<file path="config.mk">
export PLATFORM = ihp-sg13g2
export DESIGN_NAME = uart_rx
export DESIGN_NICKNAME = d
export VERILOG_FILES = /design/src/rtl/uart_pkg.sv /design/src/rtl/uart_rx_bit_sync.sv /design/src/rtl/uart_rx.sv
export SDC_FILE = /design/constraint.sdc
export NUM_CORES = 1
export LEC_CHECK = 0
export ABC_AREA = 1
export BUFFER_PORTS_ARGS = -buffer_cell sg13g2_buf_2
export CAP_MARGIN = 0
export CORE_UTILIZATION = 51
export CTS_BUF_LIST = sg13g2_buf_4 sg13g2_buf_8
export CTS_CLUSTER_SIZE = 7
export DETAILED_ROUTE_END_ITERATION = 8
export PLACE_DENSITY = 0.72
export REMOVE_ABC_BUFFERS = 1
export SETUP_SLACK_MARGIN = 0.3
export SLEW_MARGIN = 20
export SYNTH_ARGS = -nofsm -noshare
export SYNTH_HDL_FRONTEND = slang
export SYNTH_SLANG_ARGS = --single-unit
export TNS_END_PERCENT = 1
</file>
<file path="constraint.sdc">
create_clock -name clk -period 1.11 [get_ports clk]
set_input_delay 0.0555 -clock clk [delete_from_list [all_inputs] [get_ports clk]]
set_output_delay 0.0555 -clock clk [all_outputs]
set_load 0.01 [all_outputs]
</file>
<file path="src/rtl/uart_pkg.sv">
// Shared UART definitions: receiver/transmitter state encoding and default bit timing.
// Imported by uart_rx today and by uart_tx later.
package uart_pkg;

    typedef enum logic [2:0] {
        IDLE      = 3'd0,
        START     = 3'd1,
        DATA      = 3'd2,
        STOP      = 3'd3,
        WAIT_HIGH = 3'd4
    } uart_state_e;

    localparam int UART_DEFAULT_CLKS_PER_BIT = 434;
    localparam int UART_DATA_BITS            = 8;

    // Mid-bit offset used to align sampling with the centre of each bit.
    function automatic int uart_half_bit(input int clksPerBit);
        return clksPerBit / 2;
    endfunction

endpackage

</file>
<file path="src/rtl/uart_rx_bit_sync.sv">
// Two-flop synchronizer for a single asynchronous level.
// The reset value is a parameter so an idle-high line does not look like a start bit.
module bit_sync
    import uart_pkg::*;
#(
    parameter logic RESET_VAL = 1'b1
) (
    input  logic clk,
    input  logic rst_n,
    input  logic d_i,
    output logic q_o
);

    logic meta_q;
    logic sync_q;

    always_ff @(posedge clk or negedge rst_n) begin
        if (!rst_n) begin
            meta_q <= RESET_VAL;
            sync_q <= RESET_VAL;
        end else begin
            meta_q <= d_i;
            sync_q <= meta_q;
        end
    end

    assign q_o = sync_q;

endmodule

</file>
<file path="src/rtl/uart_rx.sv">
// 8N1 serial receiver: samples mid-bit, delivers each good byte with a one-cycle strobe
// and flags a missing stop bit with a one-cycle error strobe.
module uart_rx
    import uart_pkg::*;
#(
    parameter int CLKS_PER_BIT = UART_DEFAULT_CLKS_PER_BIT
) (
    input  logic       clk,
    input  logic       rst_n,
    input  logic       rx,
    output logic [7:0] serial_data_in,
    output logic       serial_in_cplt,
    output logic       serial_in_error
);

    localparam int            CW       = $clog2(CLKS_PER_BIT);
    localparam logic [CW-1:0] CNT_LAST = CW'(CLKS_PER_BIT - 1);
    localparam logic [CW-1:0] CNT_HALF = CW'(uart_half_bit(CLKS_PER_BIT) - 1);

    logic          rx_s;
    uart_state_e   state_q;
    logic [CW-1:0] cnt_q;
    logic [CW-1:0] cnt_d;
    logic [2:0]    bitIdx_q;
    logic [7:0]    shift_q;
    logic [7:0]    data_q;
    logic          cplt_q;
    logic          err_q;

    bit_sync #(
        .RESET_VAL(1'b1)
    ) u_rx_sync (
        .clk  (clk),
        .rst_n(rst_n),
        .d_i  (rx),
        .q_o  (rx_s)
    );

    // Bit timer saturates at the last count so it never wraps while parked in IDLE.
    assign cnt_d = (cnt_q == CNT_LAST) ? cnt_q : cnt_q + CW'(1);

    always_ff @(posedge clk or negedge rst_n) begin
        if (!rst_n) begin
            state_q  <= IDLE;
            cnt_q    <= '0;
            bitIdx_q <= '0;
            shift_q  <= '0;
            data_q   <= '0;
            cplt_q   <= 1'b0;
            err_q    <= 1'b0;
        end else begin
            cplt_q <= 1'b0;
            err_q  <= 1'b0;
            cnt_q  <= cnt_d;
            case (state_q)
                IDLE: begin
                    if (!rx_s) begin
                        cnt_q   <= '0;
                        state_q <= START;
                    end
                end
                START: begin
                    if (cnt_q == CNT_HALF) begin
                        if (!rx_s) begin
                            cnt_q    <= '0;
                            bitIdx_q <= '0;
                            state_q  <= DATA;
                        end else begin
                            state_q <= IDLE;
                        end
                    end
                end
                DATA: begin
                    if (cnt_q == CNT_LAST) begin
                        shift_q  <= {rx_s, shift_q[7:1]};
                        cnt_q    <= '0;
                        bitIdx_q <= bitIdx_q + 3'd1;
                        if (bitIdx_q == 3'd7) begin
                            state_q <= STOP;
                        end
                    end
                end
                // Leaving at mid-stop-bit leaves half a bit to catch a back-to-back start edge.
                STOP: begin
                    if (cnt_q == CNT_LAST) begin
                        if (rx_s) begin
                            data_q  <= shift_q;
                            cplt_q  <= 1'b1;
                            state_q <= IDLE;
                        end else begin
                            err_q   <= 1'b1;
                            state_q <= WAIT_HIGH;
                        end
                    end
                end
                WAIT_HIGH: begin
                    if (rx_s) begin
                        state_q <= IDLE;
                    end
                end
                default: begin
                    state_q <= IDLE;
                end
            endcase
        end
    end

    assign serial_data_in  = data_q;
    assign serial_in_cplt  = cplt_q;
    assign serial_in_error = err_q;

endmodule

</file>
* Word level (Yosys, flattened, before mapping) *
Index checks and enable logic that the tools add are counted.

word-level totals
  register bits = 35
  bits of input ports = 3
  output and inout bits = 10
  logic and storage cells = 55

cells by class
  add/subtract/negate cells = 2
  equality and inequality tests = 14
  mux-type cells = 24
  reductions and logical operators = 6

operator list
  operator                                                count
  two-way mux 9 bit                                       4
  two-way mux 3 bit                                       10
  one-hot mux 9 bit (3 select lines)                      1
  one-hot mux 3 bit (5 select lines)                      1
  inequality test 2 bit (second input constant)           6
  adder 9 x 1 -> 9 bit (second input constant)            1
  equality test 9 x 8 -> 1 bit (second input constant)    1
  equality test 9 bit (second input constant)             1
  equality test 3 x 2 -> 1 bit (second input constant)    2
  equality test 3 bit (second input constant)             2
  two-way mux 1 bit                                       6
  one-hot mux 3 bit (2 select lines)                      1
  AND reduction 6 bit                                     1
  AND reduction 4 bit                                     1
  adder 3 x 1 -> 3 bit (second input constant)            1
  equality test 3 x 1 -> 1 bit (second input constant)    1
  zero test 3 bit                                         1
  AND reduction 3 bit                                     1
  two-way mux 2 bit                                       1
  inequality test 2 x 1 -> 1 bit (second input constant)  1
  AND reduction 2 bit                                     1
  nonzero test 2 bit                                      1

* Logic depth before layout (Yosys ltp) *
Gate-level depths: netlist of run 1.

  depth in word-level cells = 5
  depth in mapped cells = 9
  depth with buffers taken out = 9

* Hierarchy *
Synthesis of run 1 repeated with hierarchy kept, for this count alone.

second synthesis, totals
  cells, all modules = 205
  area, all modules = 3142.5 um2

by module, submodules not included
  module    times used  cells each  area each (um2)  seq. area each (um2)
  uart_rx   1           201         3030.0           1616.6
  bit_sync  1           4           112.5            98.0

* Worst setup path before layout of run 1 *
No wires, ideal clock.

  kind = register to register
  start point = register cnt_q[4]
  end point = register shift_q[7]
  setup time = 0.126 ns
  arrival = 0.849 ns
  required time = 0.984 ns
  setup slack = 0.135 ns
  stages on the path, launching flop included = 8
  path buffers = 1
  period minus slack after synthesis = 0.975 ns
  path through = dfrbpq_1 > nand2_2 > nor2_1 > nand3_1 > nor2_2 > buf_8 > nand2_2 > o21ai_1

on the way
  word-level cells in the longest chain between the ends = 2

ends and longest elaborated chain
  element                               RTL line       text
  start, declared                       uart_rx.sv:22  logic [CW-1:0] cnt_q;
  start signal, assigned                uart_rx.sv:54  cnt_q <= cnt_d;
  equality test 9 bit                   uart_rx.sv:74  if (cnt_q == CNT_LAST) begin
  AND reduction 2 bit (no source line)  n/a
  end signal, assigned                  uart_rx.sv:75  shift_q <= {rx_s, shift_q[7:1]};
  end, declared                         uart_rx.sv:25  logic [7:0] shift_q;

No other way between the ends.
A chain may end at the register's enable or synchronous reset.

* Worst setup path in the final report of run 1 *
  start point = register cnt_q[2]
  end point = register data_q[0], in the netlist serial_data_in[0]

on the way
  word-level cells in the longest chain between the ends = 2

ends and longest elaborated chain
  element                               RTL line       text
  equality test 9 bit                   uart_rx.sv:85  if (cnt_q == CNT_LAST) begin
  AND reduction 3 bit (no source line)  n/a
  end signal, assigned                  uart_rx.sv:87  data_q <= shift_q;
  end, declared                         uart_rx.sv:26  logic [7:0] data_q;

No other way between the ends.

==> results of run 1 <==
-- routing by layer --
metal   vias up  wire, um
Metal1      739         -
Metal2      641      2730
Metal3       33      1980
Metal4        0       151
Metal5        -         0
-- registers in the layout, indices dropped and copies added (netlist names) --
register / cells
serial_in_error: 1
u_rx_sync.q_o: 1
shift_q: 8
serial_data_in: 8
u_rx_sync.meta_q: 1
state_q: 3
cnt_q: 9
serial_in_cplt: 1
bitIdx_q: 3
-- power breakdown --
part	total [mW]	internal, mW	switching (mW)
Sequential	1.98	1.88	0.103
Combinational	0.657	0.258	0.399
Clock	0.616	0.310	0.306
Total	3.25	2.45	0.808
-- stage by stage --
step | TNS, ns | hold WS, ns | cell area (sq um) | setup slack, ns | std cells
floorplan | 0 | 0.106 | 3020 | 0.0998 | 190
CTS | 0 | 0.150 | 3560 | 0.0977 | 239
detailed placement | -0.0135 | 0.168 | 3240 | -0.00834 | 217
finish | 0 | 0.152 | 3670 | 0.0564 | 239
global route | -0.234 | 0.144 | 3670 | -0.0671 | 239
global placement | 0 | 0.170 | 3240 | 0.0190 | 217
-- worst paths after layout --
kind | start | end | slack, ns | cells past startpoint
max in group asynchronous | rst_n | shift_q[0] | 0.76 | 2
min in group clk | u_rx_sync.meta_q | u_rx_sync.q_o | 0.20 | 0
hold / removal | rst_n | cnt_q[0] | 0.15 | 2
setup reg to reg | cnt_q[2] | serial_data_in[0] | 0.06 | 6
setup / recovery | cnt_q[2] | serial_data_in[0] | 0.06 | 6
hold reg to reg | u_rx_sync.meta_q | u_rx_sync.q_o | 0.20 | 0
-- cells in the final DEF, fill, tap and decap left out, types with 3 or more instances in the layout --
cell / count
nor2_2: 11
nand3_1: 14
nand2_2: 15
inv_1: 19
nand2_1: 30
nor3_1: 3
o21ai_1: 16
nor2_1: 14
xor2_1: 3
nor3_2: 5
buf_8: 4
nand2b_1: 4
dfrbpq_1: 24
buf_1: 16
dfrbpq_2: 11
buf_4: 9
a21oi_1: 9
nor2b_1: 3
buf_2: 14
-- synth_stat cells --
library cell / count / area, sq um
a21oi_1: 9 / 81.6
and2_1: 1 / 9.07
and3_1: 1 / 12.7
buf_2: 1 / 9.07
buf_8: 1 / 23.6
dfrbpq_1: 35 / 1710
inv_1: 15 / 81.6
inv_2: 1 / 7.26
inv_4: 2 / 21.8
mux2_1: 1 / 18.1
nand2_1: 41 / 298
nand2_2: 4 / 43.5
nand2b_1: 6 / 54.4
nand3_1: 14 / 127
nand4_1: 1 / 10.9
nor2_1: 23 / 167
nor2_2: 2 / 21.8
nor2b_1: 4 / 36.3
nor2b_2: 1 / 12.7
nor3_1: 6 / 54.4
nor3_2: 2 / 32.7
o21ai_1: 16 / 145
xnor2_1: 2 / 29.0
xor2_1: 3 / 43.5
-- kinds of logic after synthesis --
group / Yosys count
AOI/OAI and AO/OA: 25
xor gates and xnor gates: 5
buffers and inverters: 20
DFF: 35
muxes: 1
and+or+nand+nor: 106
-- final cells by class --
| class | count | share of cell area |
|---|---|---|
| Clock buffer | 9 | 0.0356 |
| Timing Repair Buffer | 35 | 0.0965 |
| Sequential cell | 35 | 0.473 |
| Inverter | 18 | 0.0307 |
| Multi-Input combinational cell | 137 | 0.356 |
| Clock inverter | 5 | 0.00743 |
-- what timing repair did --
action	CTS	global route
setup buffers	7	0
endpoints found under the setup margin	31	33
hold buffers	1	0
cloned	0	0
endpoints found under the hold margin	1	0
pin swaps	4	22
gates resized for setup	22	27
==> flow_summary.json, run 1 <==
{
  "status": "complete, no violations",
  "syn_to_final_growth_pct": 20.0,
  "tightest_slew_ns": 0.221,
  "cts_max_path_buffers": 2,
  "fillCellCount": 296,
  "vias_per_cell": 5.91,
  "cp_num_buf_inv": 1,
  "drt_wl_total_mm": 4.86,
  "hpwl_mm": 3.36,
  "core_sq_um": 5810,
  "finalSetupViolCount": 0,
  "synthCells": 192,
  "regArea_sq_um": 1730,
  "drc": 0,
  "critical_path_class": "register to register",
  "wl_per_cell_um": 20.3,
  "cts_max_level": 3,
  "grt_overflow": 0,
  "firstDrtPassIters": 4,
  "initial_core_util": 0.526,
  "ir_drop_uv": 10800,
  "fin_crit_ns": 1.05,
  "synth-simple-area-share": 0.288,
  "final_layout_size_suffix_gt1_frac": 0.322,
  "antenna_found_initial": 0,
  "cts_root_buf": "buf_4",
  "power.density_nw_per_um2": 888,
  "clk_pin_slew_ns": 0.05,
  "utilization": 0.631,
  "multiInputGateArea_sq_um": 1310,
  "grt_max_degree": 9,
  "synth_compound_area_frac": 0.0742,
  "ant_nets": 0,
  "slew_headroom": 0.912,
  "first_global_vias": 1400,
  "synthXorXnorAreaFrac": 0.0238,
  "power_mw": 3.25,
  "critical_path.endpoint_type": "register",
  "via_count": 1413,
  "grtUsagemetal3": 0.0893,
  "fin_crit_sh": 0.949,
  "die-area_sq_um": 12600,
  "cp_cell_sequence": "nor2_1, nand2_2, nor3_2, nand2_2, buf_8, mux2_1",
  "drt_iter0_drc": 137,
  "worst-path-max-fanout": 7,
  "finClkSkew_ns": 0.00862,
  "cts.sinks": 35,
  "final_max_slew_viol_count": 0,
  "netlist_area_sq_um": 3060,
  "arrival_ns": 1.15,
  "fin_nets": 239,
  "nWellTaps": 0,
  "cts_buffers": 9,
  "ys_seq_elements": 35,
  "path_delay_family": "simple AND/OR/NAND/NOR gates",
  "fmax_mhz": 949,
  "crit_path_frequent_cell": "nand2_2",
  "rsz0062_at_grt": "true",
  "start_kind": "register",
  "die_x_um": 112,
  "seq_area_frac_synth": 0.561,
  "leakagePower_nw": 155,
  "pin_count": 13,
  "muxShareOfSynthArea": 0.00594,
  "hold_violations": 0,
  "metal2_usage": 0.152,
  "grtUsagemetal4": 0,
  "slowest_delay_ns": 0.22,
  "cts_tree": "built",
  "cap_violations": 0,
  "drv_fanout": 0,
  "die_h_um": 112,
  "crit_required_ns": 1.21,
  "rows": 20,
  "port_buffers": 12,
  "cp_slowest_cell": "dfrbpq_2",
  "antenna_cells": 0,
  "clk-insertion-delay-late_ns": 0.22,
  "hp-class": "primary input to asynchronous set/reset pin",
  "synth_comb_area_leader": "simple AND/OR/NAND/NOR gates",
  "avgSynthCellArea_sq_um": 15.9,
  "grt-busiest-layer": "Metal2",
  "ys_types": 24,
  "place_congestion": 0.449,
  "grt_pass1_wl_mm": 7.92,
  "gr-usage-all-layers": 0.0584,
  "ys_warn_count": 1
}
(Power assumes the default switching activity.)
==> inputs of run 2 (changes only) <==
--- a/config.mk
+++ b/config.mk
@@ -8,11 +8,11 @@
 export ABC_AREA = 1
 export BUFFER_PORTS_ARGS = -buffer_cell sg13g2_buf_2
 export CAP_MARGIN = 0
-export CORE_UTILIZATION = 51
+export CORE_UTILIZATION = 55
 export CTS_BUF_LIST = sg13g2_buf_4 sg13g2_buf_8
 export CTS_CLUSTER_SIZE = 7
 export DETAILED_ROUTE_END_ITERATION = 8
-export PLACE_DENSITY = 0.72
+export PLACE_DENSITY = 0.77
 export REMOVE_ABC_BUFFERS = 1
 export SETUP_SLACK_MARGIN = 0.3
 export SLEW_MARGIN = 20
==> run 2 against run 1 <==
Total power up 1.6%. Critical path depth up 2. Die area down 5.0%. Highest routed layer unchanged.
==> flow_summary.json, run 2 (synthesized netlist as in run 1, its figures left out) <==
{
  "status": "complete, no violations",
  "fin_nets": 248,
  "pin_count": 13,
  "power_mw": 3.31,
  "place_congestion": 0.468,
  "final.setup.worst_slack_ns": 0.0870,
  "die-area_sq_um": 12000,
  "hpwl_mm": 3.53,
  "cap_violations": 0,
  "largest_reg_flops": 9,
  "cts_tree": "built",
  "power.density_nw_per_um2": 895,
  "hp-class": "primary input to asynchronous set/reset pin",
  "cts_max_path_buffers": 2,
  "reg2reg_slack_ns": 0.09,
  "grt_max_degree": 9,
  "start_kind": "register",
  "final_common_cell": "nand2_1",
  "critical_path_class": "register to register",
  "antenna_found_initial": 0,
  "slowest_delay_ns": 0.23,
  "wl_metal2_mm": 2.95,
  "grtUsagemetal3": 0.0882,
  "drt_iter0_drc": 149,
  "via_count": 1455,
  "fmax_mhz": 977,
  "metal2_usage": 0.185,
  "drt_wl_total_mm": 5.29,
  "critical_path.endpoint_type": "register",
  "die_h_um": 110,
  "finalSetupViolCount": 0,
  "wl_per_cell_um": 21.3,
  "initial_core_util": 0.576,
  "grt_overflow": 0,
  "path_delay_family": "simple AND/OR/NAND/NOR gates",
  "cts_max_level": 3,
  "antenna_cells": 0,
  "gr-usage-all-layers": 0.0651,
  "finClkSkew_ns": 0.00702,
  "arrival_ns": 1.12,
  "die_x_um": 110,
  "wl_metal3_mm": 2.05,
  "fin_crit_sh": 0.922,
  "port_buffers": 12,
  "vias_per_cell": 5.87,
  "drc": 0,
  "final_max_slew_viol_count": 0,
  "leakagePower_nw": 121,
  "final_cell_mix": "nand2_1 (36), buf_1 (25), dfrbpq_1 (23)",
  "cp_slowest_cell": "dfrbpq_2",
  "cts_root_buf": "buf_4",
  "dp_slack_ns": -0.0180,
  "tightest_slew_ns": 0.223,
  "ant_nets": 0,
  "firstDrtPassIters": 4,
  "grt_pass1_wl_mm": 8.50,
  "hold_violations": 0,
  "top_register": "cnt_q",
  "nWellTaps": 0,
  "worst_hold_slack_ns": 0.0764,
  "fin_crit_ns": 1.02,
  "core_sq_um": 5310,
  "grt-busiest-layer": "Metal2",
  "worst-path-max-fanout": 6,
  "crit_required_ns": 1.21,
  "rows": 19,
  "cts_buffers": 9,
  "drv_fanout": 0,
  "cts.sinks": 35,
  "ir_drop_uv": 8670,
  "final_layout_size_suffix_gt1_frac": 0.282,
  "rsz0062_at_grt": "true",
  "dr_wl_metal4_um": 282,
  "cp_num_buf_inv": 3,
  "grtUsagemetal4": 0.00121,
  "crit_path_frequent_cell": "buf_1",
  "cp_cell_sequence": "nand2_2, buf_1, buf_1, buf_1, nor2_2, nand2b_1, xnor2_1, nor2_1",
  "slew_headroom": 0.911,
  "syn_to_final_growth_pct": 20.9,
  "first_global_vias": 1477,
  "clk_pin_slew_ns": 0.04,
  "clk-insertion-delay-late_ns": 0.22
}
==> run 2: layout make-up <==
| cell class | count | area (sq um) |
|---|---|---|
| clock buffer | 9 | 131 |
| clock inverter | 5 | 27.2 |
| fill | 254 | 1610 |
| inverter | 18 | 111 |
| multi-input combinational | 137 | 1270 |
| sequential | 35 | 1740 |
| timing repair buffer | 44 | 415 |
==> run 2: power by group <==
part	switching (mW)	total [mW]	internal, mW
clock network	0.292	0.602	0.310
registers	0.0988	1.98	1.88
logic	0.423	0.727	0.304
total	0.814	3.31	2.49
==> run 2: worst reg2reg max path, delay by kind of cell, from the launching register on <==
kind | cells | stage delay [ns]
xor+xnor | 1 | 0.11
flops | 1 | 0.23
simple gates | 4 | 0.33
buf+inv | 3 | 0.23
==> run 2: what timing repair did <==
item	in CTS	in global routing
setup endpoints to repair	31	33
hold endpoints to repair	1	0
hold buffers	1	0
setup buffers	18	1
gates cloned	0	0
gates resized for setup	35	3
pin swaps	8	3
==> run 2: worst paths after layout <==
check,startpoint,to,cells after the start
hold reg to reg,u_rx_sync.meta_q,u_rx_sync.q_o,0
setup reg to reg,cnt_q[4],cnt_q[8],8
max in group asynchronous,rst_n,cnt_q[0],3
setup / recovery,cnt_q[4],cnt_q[8],8
hold / removal,rst_n,shift_q[3],1
min in group clk,u_rx_sync.meta_q,u_rx_sync.q_o,0
==> run 2: per-stage QoR <==
| step | area (sq um) | utilization | instances | TNS [ns] |
|---|---|---|---|---|
| finish | 3690 | 0.696 | 248 | 0 |
| global route | 3690 | 0.696 | 248 | 0 |
| floorplan | 3020 | - | 190 | 0 |
| global placement | 3220 | 0.607 | 214 | 0 |
| detailed placement | 3220 | 0.607 | 214 | -0.0419 |
| CTS | 3660 | 0.689 | 247 | 0 |
==> run 2: layer usage <==
layer   vias to the layer above  share of wire
Metal1                      759              -
Metal2                      644           0.56
Metal3                       52           0.39
Metal5                        -              0
Metal4                        0          0.053
